===== src/rtl/bp_fetch_ctrl.sv =====
// Fetch-stage next-PC controller. It owns the fetch PC, predicts from the BTB,
// carries prediction metadata IF->ID->EX and resolves mispredicts and BTB updates.
module bp_fetch_ctrl #(
   parameter int unsigned INDEX_WIDTH = 12,
   parameter logic [31:0] RESET_PC    = 32'h0000_0000,
   localparam int unsigned TW         = 30 - INDEX_WIDTH
) (
   input  logic                   clk_i,
   input  logic                   rst_i,
   input  logic                   stall_i,
   output logic [31:0]            pc_o,
   output logic [INDEX_WIDTH-1:0] btb_rd_index_o,
   input  logic                   btb_valid_i,
   input  logic [TW-1:0]          btb_tag_i,
   input  logic [31:0]            btb_target_i,
   output logic                   btb_wren_o,
   output logic [INDEX_WIDTH-1:0] btb_wr_index_o,
   output logic [TW-1:0]          btb_wr_tag_o,
   output logic [31:0]            btb_wr_target_o,
   input  logic                   ex_is_ctrl_i,
   input  logic                   ex_taken_i,
   input  logic [31:0]            ex_target_i,
   output logic [31:0]            ex_pc_o,
   output logic                   flush_o,
   output logic [31:0]            mispredict_cnt_o,
   output logic [31:0]            ctrl_cnt_o
);

   logic [31:0]            pc_q;
   logic                   id_valid_q, id_pred_taken_q;
   logic [31:0]            id_pc_q, id_pred_target_q;
   logic                   ex_valid_q, ex_pred_taken_q;
   logic [31:0]            ex_pc_q, ex_pred_target_q;
   logic                   wren_q;
   logic [INDEX_WIDTH-1:0] wr_index_q;
   logic [TW-1:0]          wr_tag_q;
   logic [31:0]            wr_target_q;
   logic [31:0]            mis_cnt_q, ctrl_cnt_q;

   logic        hit;
   logic [31:0] if_pred_target;
   logic        ex_fire, ctrl_taken, pred_matches;
   logic        mispredict_raw, need_write;
   logic [31:0] redirect_pc;
   logic        flush, wr_now, ctrl_fire;

   assign hit            = btb_valid_i && (btb_tag_i == pc_q[31:INDEX_WIDTH+2]);
   assign if_pred_target = hit ? btb_target_i : pc_q + 32'd4;

   assign ex_fire      = ex_valid_q && !stall_i;
   assign ctrl_taken   = ex_is_ctrl_i && ex_taken_i;
   assign pred_matches = ex_pred_taken_q && (ex_pred_target_q == ex_target_i);

   // Only a taken branch that was missed or mistargeted earns a BTB entry;
   // every other mispredict just falls through to ex_pc+4.
   always_comb begin
      mispredict_raw = 1'b0;
      need_write     = 1'b0;
      redirect_pc    = ex_pc_q + 32'd4;
      if (ctrl_taken) begin
         if (!pred_matches) begin
            mispredict_raw = 1'b1;
            need_write     = 1'b1;
            redirect_pc    = ex_target_i;
         end
      end else if (ex_pred_taken_q) begin
         mispredict_raw = 1'b1;
      end
   end

   assign flush     = ex_fire && mispredict_raw;
   assign wr_now    = flush && need_write;
   assign ctrl_fire = ex_fire && ex_is_ctrl_i;

   always_ff @(posedge clk_i) begin
      if (rst_i) begin
         pc_q             <= RESET_PC;
         id_valid_q       <= 1'b0;
         id_pred_taken_q  <= 1'b0;
         id_pc_q          <= 32'd0;
         id_pred_target_q <= 32'd0;
         ex_valid_q       <= 1'b0;
         ex_pred_taken_q  <= 1'b0;
         ex_pc_q          <= 32'd0;
         ex_pred_target_q <= 32'd0;
      end else if (!stall_i) begin
         if (flush) begin
            pc_q             <= redirect_pc;
            id_valid_q       <= 1'b0;
            id_pred_taken_q  <= 1'b0;
            id_pc_q          <= 32'd0;
            id_pred_target_q <= 32'd0;
            ex_valid_q       <= 1'b0;
            ex_pred_taken_q  <= 1'b0;
            ex_pc_q          <= 32'd0;
            ex_pred_target_q <= 32'd0;
         end else begin
            pc_q             <= if_pred_target;
            id_valid_q       <= 1'b1;
            id_pred_taken_q  <= hit;
            id_pc_q          <= pc_q;
            id_pred_target_q <= if_pred_target;
            ex_valid_q       <= id_valid_q;
            ex_pred_taken_q  <= id_pred_taken_q;
            ex_pc_q          <= id_pc_q;
            ex_pred_target_q <= id_pred_target_q;
         end
      end
   end

   // The write pulse is not frozen by stall: it retires one cycle after resolution.
   always_ff @(posedge clk_i) begin
      if (rst_i) begin
         wren_q      <= 1'b0;
         wr_index_q  <= '0;
         wr_tag_q    <= '0;
         wr_target_q <= 32'd0;
      end else begin
         wren_q <= wr_now;
         if (wr_now) begin
            wr_index_q  <= ex_pc_q[INDEX_WIDTH+1:2];
            wr_tag_q    <= ex_pc_q[31:INDEX_WIDTH+2];
            wr_target_q <= ex_target_i;
         end
      end
   end

   always_ff @(posedge clk_i) begin
      if (rst_i) begin
         mis_cnt_q  <= 32'd0;
         ctrl_cnt_q <= 32'd0;
      end else begin
         if (flush && (mis_cnt_q != 32'hFFFF_FFFF)) begin
            mis_cnt_q <= mis_cnt_q + 32'd1;
         end
         if (ctrl_fire && (ctrl_cnt_q != 32'hFFFF_FFFF)) begin
            ctrl_cnt_q <= ctrl_cnt_q + 32'd1;
         end
      end
   end

   assign pc_o             = pc_q;
   assign btb_rd_index_o   = pc_q[INDEX_WIDTH+1:2];
   assign btb_wren_o       = wren_q;
   assign btb_wr_index_o   = wr_index_q;
   assign btb_wr_tag_o     = wr_tag_q;
   assign btb_wr_target_o  = wr_target_q;
   assign ex_pc_o          = ex_pc_q;
   assign flush_o          = flush;
   assign mispredict_cnt_o = mis_cnt_q;
   assign ctrl_cnt_o       = ctrl_cnt_q;

endmodule


===== config.mk =====
export PLATFORM = ihp-sg13g2
export DESIGN_NAME = bp_fetch_ctrl
export DESIGN_NICKNAME = d
export VERILOG_FILES = /design/src/rtl/bp_fetch_ctrl.sv
export SDC_FILE = /design/constraint.sdc
export NUM_CORES = 1
export LEC_CHECK = 0
export ABC_AREA = 0
export BUFFER_PORTS_ARGS = -buffer_cell sg13g2_buf_4
export CORE_MARGIN = 20
export CORE_UTILIZATION = 45
export DETAILED_ROUTE_END_ITERATION = 12
export PLACE_DENSITY = 0.72
export SLEW_MARGIN = 15
export SYNTH_ARGS = -nofsm -noshare
export SYNTH_HDL_FRONTEND = slang
export SYNTH_SLANG_ARGS = --single-unit
export TNS_END_PERCENT = 50

===== constraint.sdc =====
create_clock -name clk_i -period 4.6 [get_ports clk_i]
set_input_delay 0.46 -clock clk_i [delete_from_list [all_inputs] [get_ports clk_i]]
set_output_delay 0.46 -clock clk_i [all_outputs]
set_load 0.005 [all_outputs]

==> results.py, run 1 <==
metrics = {
    "routing": {
        "vias": 14434,
        "vias_per_cell": 5.97,
        "drtAntennaViolNets": 0,
        "wl_mm": 76.4,
        "drtIter0Drc": 910,
        "drc": 0,
        "drt-pass1-iter-count": 4,
        "post_drt_wl_per_cell_um": 31.6,
    },
    "sta": {
        "whs_ns": 0.297,
        "finalSetupViolations": 0,
        "layout_min_cycle_time_ns": 2.55,
        "tightestPinTransition_ns": 0.560,
        "fin_crit_sh_pct": 55.4,
        "grt_setup_unrepaired": "false",
        "maxSlewHeadroom_pct": 77.7,
        "hold_violations": 0,
        "fmax_mhz": 392,
        "setup_tns_ns": 0,
        "slew_viol_final": 0,
        "fin_skew_ns": 0.00674,
        "fanout_violations": 0,
    },
    "power_and_ir_drop": {
        "total_power_uw": 6090,
        "p_leak_uw": 1.99,
        "irDropWorstVdd_v": 0.00431,
        "p_per_area_nw_per_um2": 165,
    },
    "finish": {
        "synthToLayoutAreaGrowth_pct": 23.7,
        "drive_gt1_share_pct": 14.9,
        "fill_cells": 3531,
        "utilization_pct": 56.7,
        "layout.nets": 2503,
        "antenna_cells": 0,
    },
    "yosys": {
        "ys_ff_latch": 291,
        "synth.distinct_cells": 38,
        "ys_warn_count": 1,
        "avgSynthCellArea_um2": 16.1,
        "synth_top_area_share_pct": 47.7,
        "yosysTopAreaCell": "dfrbpq_1",
        "ys.flop_type": "dfrbpq_1",
        "ys_seq_area_share_pct": 47.7,
        "syn_inst": 1859,
        "synthTopCellsByArea": "dfrbpq_1 (48%), nor2_1 (4.9%), nand2_1 (4.6%)",
        "syn_area_um2": 29900,
    },
    "critical_path": {
        "crit_path_frequent_cell": "buf_1",
        "r2r_start": "ex_pred_target_q[22]$_SDFFE_PP0N_",
        "cp.required_ns": 4.77,
        "critical_path.cell_chain": "xor2_1 > or4_1 > or4_1 > or4_1 > nand2_2 > buf_1 > buf_1 > buf_1 > buf_1 > buf_1 > a21oi_1 > a221oi_1",
        "crit_path_max_incr_delay_ns": 0.28,
        "r2r-end": "pc_o[25]$_SDFFE_PP0N_",
        "cpMaxStageDelayCell": "or4_1",
        "critPathCaptureType": "flop",
        "rr_worst_depth": 12,
        "arrival_ns": 2.71,
        "crit_type": "reg2reg",
        "cp_max_fo": 8,
        "reg2reg_setup_slack_ns": 2.05,
        "worstSetupStartpointType": "flop",
    },
    "cts": {
        "htreeDepth": 3,
        "post_cts_resized": 0,
        "ctsRootBufferMaster": "buf_8",
        "clk_latency_ns": 0.31,
        "clkTransAtPathRegs_ns": 0.03,
        "cts_buffers": 46,
        "cts_post_setup_buffers_inserted": 0,
        "hold_buffers": 0,
        "clock-sinks": 291,
        "cts_tree": "built",
        "cts_buffer_depth": 3,
    },
    "job": {
        "cap_violations": 0,
    },
    "outcome": {
        "run_status": "complete, no violations",
    },
    "grt": {
        "grt_pass1_wl_mm": 112,
        "grt_util_metal4_pct": 0.617,
        "busiest_layer": "Metal2",
        "metal3_usage_pct": 18.7,
        "grt_max_degree": 9,
        "antenna_found_initial": 0,
        "grt_usage_pct": 11.0,
        "grt_remaining_overflow": 0,
        "grt_pass1_vias": 14661,
        "grt_util_metal2_pct": 25.3,
    },
    "floorplan": {
        "fp-row-count": 67,
        "die_area_um2": 88600,
        "die_w_um": 298,
        "start_util_pct": 45.9,
        "core_area_um2": 65200,
        "nWellTaps": 0,
        "die_height_um": 298,
        "io-pin-count": 292,
    },
    "place": {
        "port_buffers": 291,
        "dp_hpwl_mm": 63.2,
        "place_congestion": 0.578,
    },
    "worst_hold_path": {
        "hold_end": "btb_wr_target_o[25]$_SDFFE_PP0P_",
        "hold_path.startpoint": "btb_wr_target_o[25]$_SDFFE_PP0P_",
        "min_path_cells": 2,
        "worstHoldPathType": "reg2reg",
    },
}
==> how the worst max path moves through the flow <==
stage                                                 start               endpoint  slack [ns]
after floorplan                             ex_target_i[29]                flush_o        2.54
final                     ex_pred_target_q[22]$_SDFFE_PP0N_  pc_o[25]$_SDFFE_PP0N_        2.05
after global placement                      ex_target_i[22]  pc_o[24]$_SDFFE_PP0N_        1.88
after global routing      ex_pred_target_q[22]$_SDFFE_PP0N_  pc_o[27]$_SDFFE_PP0N_        1.89
after detailed placement                    ex_target_i[22]  pc_o[25]$_SDFFE_PP0N_        1.79
after CTS                 ex_pred_target_q[22]$_SDFFE_PP0N_  pc_o[25]$_SDFFE_PP0N_        2.08
==> synthesized netlist by cell type (33+ instances only) <==
library cell and count:
a22oi_1 104, nand3_1 71, o21ai_1 71, inv_1 47, a21oi_1 127, buf_1 143, xnor2_1 92, nor2_1 201
nand2_1 190, xor2_1 51, dfrbpq_1 291, mux2_1 33, nor2b_1 84, nor3_1 34, nand4_1 58, buf_2 48
==> power by group <==
part,total (uW),internal [uW],switching [uW]
combinational,352,148,203
clock,2200,1430,769
sequential,3540,3490,44.8
==> state kept, by name (all words and copies together), names as in the netlist <==
name              cells
id_pc_q              32
ex_pred_target_q     32
btb_wr_target_o      32
btb_wren_o            1
mispredict_cnt_o     32
ex_valid_q            1
id_valid_q            1
id_pred_target_q     32
id_pred_taken_q       1
ex_pc_o              32
ctrl_cnt_o           32
btb_wr_tag_o         18
ex_pred_taken_q       1
pc_o                 32
btb_wr_index_o       12
==> layout by cell type (no fill, tap or decap), types with 2 or more instances in the layout <==
cell type,count
dfrbpq_1,291
tiehi,291
buf_4,291
nor2_1,201
nand2_1,190
buf_1,170
a21oi_1,127
a22oi_1,104
xnor2_1,92
nor2b_1,84
nand3_1,71
o21ai_1,71
nand4_1,58
xor2_1,51
inv_1,47
buf_16,41
nor3_1,34
mux2_1,33
a221oi_1,23
nor4_1,20
nand3b_1,16
and4_1,15
and2_1,15
or3_1,12
and3_1,11
a21oi_2,10
or4_1,9
a21o_1,9
buf_8,9
nand2b_1,7
or2_1,6
inv_2,2
nor3_2,2
==> critical path, delay by kind of cell, from the launching register on <==
kind                      cells  cell delay [ns]
buffers and inverters         5             0.94
DFF                           1             0.24
xor gates and xnor gates      1             0.12
and+or+nand+nor               4             0.84
AOI/OAI and AO/OA             2             0.27
==> layout make-up <==
type	instances	area (um2)	share of cell area [%]
flip-flops and latches	291	14300	38.6
tie cells	291	2110	5.72
clock buffers	50	2070	5.61
multi-input cells	1275	12800	34.6
inverters	49	270	0.732
repair buffers	461	5460	14.8
==> metal layers <==
layer | routed length, um | share of wire [%]
Metal3 | 36700 | 48
Metal2 | 36600 | 48
Metal5 | 122 | 0.16
Metal4 | 2960 | 3.9
==> per-stage QoR <==
step                instance area [um2]  cells  setup slack [ns]
detailed placement                34900   2367              1.79
CTS                               37000   2417              2.08
floorplan                         32000   2149              2.54
global route                      37000   2417              1.89
finish                            37000   2417              2.05
global placement                  34900   2367              1.88
==> logic make-up after synthesis <==
kind of cell	count (synthesis)	synth area share (%)
multiplexers	33	2.00
AND/OR/NAND/NOR	755	22.1
other	1	0.0243
buffers and inverters	292	9.47
XOR/XNOR	143	6.95
AO/OA/AOI/OAI	344	11.8
flip-flops	291	47.7
No activity file was read; power rests on OpenSTA's default activity.
==> run 2: changes to the inputs <==
==> constraint.sdc (replaced) <==
create_clock -name clk_i -period 2.6 [get_ports clk_i]
set_input_delay 0.26 -clock clk_i [delete_from_list [all_inputs] [get_ports clk_i]]
set_output_delay 0.26 -clock clk_i [all_outputs]
set_load 0.005 [all_outputs]
==> results.py, run 2 (synthesis gave the netlist of run 1 again) <==
metrics = {
    "power_and_ir_drop": {
        "irDropWorstVdd_v": 0.0173,
        "p_leak_uw": 1.98,
        "p_per_area_nw_per_um2": 291,
        "total_power_uw": 10800,
    },
    "critical_path": {
        "reg2reg_setup_slack_ns": 0.34,
        "crit_family": "simple AND/OR/NAND/NOR gates",
        "cp_max_fo": 7,
        "worstSetupStartpointType": "flop",
        "crit_path_frequent_cell": "nand4_1",
        "critical_path.cell_chain": "nand4_1 > nor3_1 > buf_1 > nand4_1 > xor2_1 > o21ai_1 > nand3_1 > a221oi_1",
        "cp.required_ns": 2.77,
        "rr_worst_depth": 8,
        "crit_path_max_incr_delay_ns": 0.53,
        "r2r_start": "ex_pc_o[4]$_SDFFE_PP0N_",
        "cpMaxStageDelayCell": "nor3_1",
        "crit_buf_inv": 1,
        "r2r-end": "pc_o[23]$_SDFFE_PP0N_",
        "crit_type": "reg2reg",
        "critPathCaptureType": "flop",
        "arrival_ns": 2.43,
    },
    "sta": {
        "layout_min_cycle_time_ns": 2.26,
        "slew_viol_final": 0,
        "fmax_mhz": 443,
        "finalSetupViolations": 0,
        "setup_tns_ns": 0,
        "fin_skew_ns": 0.0137,
        "fanout_violations": 0,
        "whs_ns": 0.130,
        "maxSlewHeadroom_pct": 76.9,
        "grt_setup_unrepaired": "false",
        "hold_violations": 0,
        "tightestPinTransition_ns": 0.579,
        "fin_crit_sh_pct": 86.7,
    },
    "worst_hold_path": {
        "hold_path.startpoint": "ex_target_i[22]",
        "worstHoldPathType": "in2reg",
        "hold_end": "btb_wr_target_o[22]$_SDFFE_PP0P_",
        "min_path_cells": 3,
    },
    "place": {
        "dp_hpwl_mm": 63.9,
        "port_buffers": 291,
        "post-place-cells": 2394,
        "postPlaceCellArea_um2": 35100,
        "place_congestion": 0.597,
    },
    "finish": {
        "drive_gt1_share_pct": 14.9,
        "final_design_area_no_fill_um2": 37200,
        "antenna_cells": 0,
        "layout.nets": 2530,
        "final_cell_mix": "buf_4 (293), dfrbpq_1 (291), tiehi (291), nor2_1 (201), buf_1 (193)",
        "finalNonFillerCells": 2444,
        "synthToLayoutAreaGrowth_pct": 24.4,
        "final_common_cell": "buf_4",
    },
    "floorplan": {
        "io-pin-count": 292,
        "die_height_um": 298,
        "nWellTaps": 0,
        "fp-row-count": 67,
        "die_w_um": 298,
        "start_util_pct": 45.9,
        "die_area_um2": 88600,
        "core_area_um2": 65200,
    },
    "cts": {
        "cts_post_setup_buffers_inserted": 0,
        "post_cts_resized": 0,
        "cts_tree": "built",
        "clkTransAtPathRegs_ns": 0.03,
        "cts_buffer_depth": 3,
        "ctsRootBufferMaster": "buf_8",
        "clock-sinks": 291,
        "hold_buffers": 0,
        "htreeDepth": 3,
        "clk_latency_ns": 0.32,
        "cts_buffers": 46,
    },
    "grt": {
        "grt_pass1_wl_mm": 113,
        "grt_remaining_overflow": 0,
        "antenna_found_initial": 0,
        "grt_pass1_vias": 14930,
        "grt_usage_pct": 11.1,
        "grt_max_degree": 9,
    },
    "job": {
        "cap_violations": 0,
    },
    "routing": {
        "wl_mm": 76.9,
        "drc": 0,
        "post_drt_wl_per_cell_um": 31.5,
        "drt-pass1-iter-count": 4,
        "vias": 14601,
        "drtIter0Drc": 852,
        "drtAntennaViolNets": 0,
        "vias_per_cell": 5.97,
    },
    "outcome": {
        "run_status": "complete, no violations",
    },
}
[run 2: changes by cell type in the layout (fill, tap and decap cells not counted)]
| cell | delta |
|---|---|
| buf_4 | +2 |
| buf_1 | +23 |
| buf_2 | +2 |
[run 2: through the flow]
stage	utilization (%)	setup slack, ns
final	57.0	0.345
after global routing	57.0	0.211
after CTS	57.0	0.406
after detailed placement	53.9	0.342
after global placement	53.9	0.435
after floorplan	-	0.853
[run 2: metal layers]
| metal | GRT usage [%] | wire, um | vias up |
|---|---|---|---|
| Metal2 | 25.2 | 36800 | 6781 |
| Metal3 | 19.3 | 37500 | 406 |
| Metal1 | - | - | 7407 |
| Metal5 | 0 | 23 | - |
| Metal4 | 0.434 | 2590 | 7 |
[run 2: how the worst max path moves through the flow]
stage          cells past startpoint  slack (ns)                  endpoint                    start
4_1_cts                            8        0.41     pc_o[23]$_SDFFE_PP0N_  ex_pc_o[4]$_SDFFE_PP0N_
6_report                           8        0.34     pc_o[23]$_SDFFE_PP0N_  ex_pc_o[4]$_SDFFE_PP0N_
5_1_grt                            8        0.21     pc_o[23]$_SDFFE_PP0N_  ex_pc_o[4]$_SDFFE_PP0N_
3_3_place_gp                      11        0.43  ex_pc_o[28]$_SDFFE_PP0N_           ex_target_i[6]
3_5_place_dp                      11        0.34      pc_o[5]$_SDFFE_PP0N_           ex_target_i[6]
2_1_floorplan                     13        0.85      pc_o[0]$_SDFFE_PP0N_          ex_target_i[29]
[run 2: layout make-up]
| type | count | area [um2] |
|---|---|---|
| timing repair buffer | 488 | 5670 |
| tie | 291 | 2110 |
| sequential | 291 | 14300 |
| fill | 3476 | 28000 |
| clock buffer | 50 | 2070 |
| multi-input combinational | 1275 | 12800 |
| inverter | 49 | 270 |
[run 2: power by group]
group	internal (uW)	switching [uW]
sequential	6180	70.4
clock	2540	1380
combinational	265	372
[run 2: worst register-to-register path, delay by kind of cell, from the launching register on]
family / cells / stage delay, ns
AOI/OAI and AO/OA: 2 / 0.25
xor gates and xnor gates: 1 / 0.15
buffers and inverters: 1 / 0.21
and+or+nand+nor: 4 / 1.23
DFF: 1 / 0.28
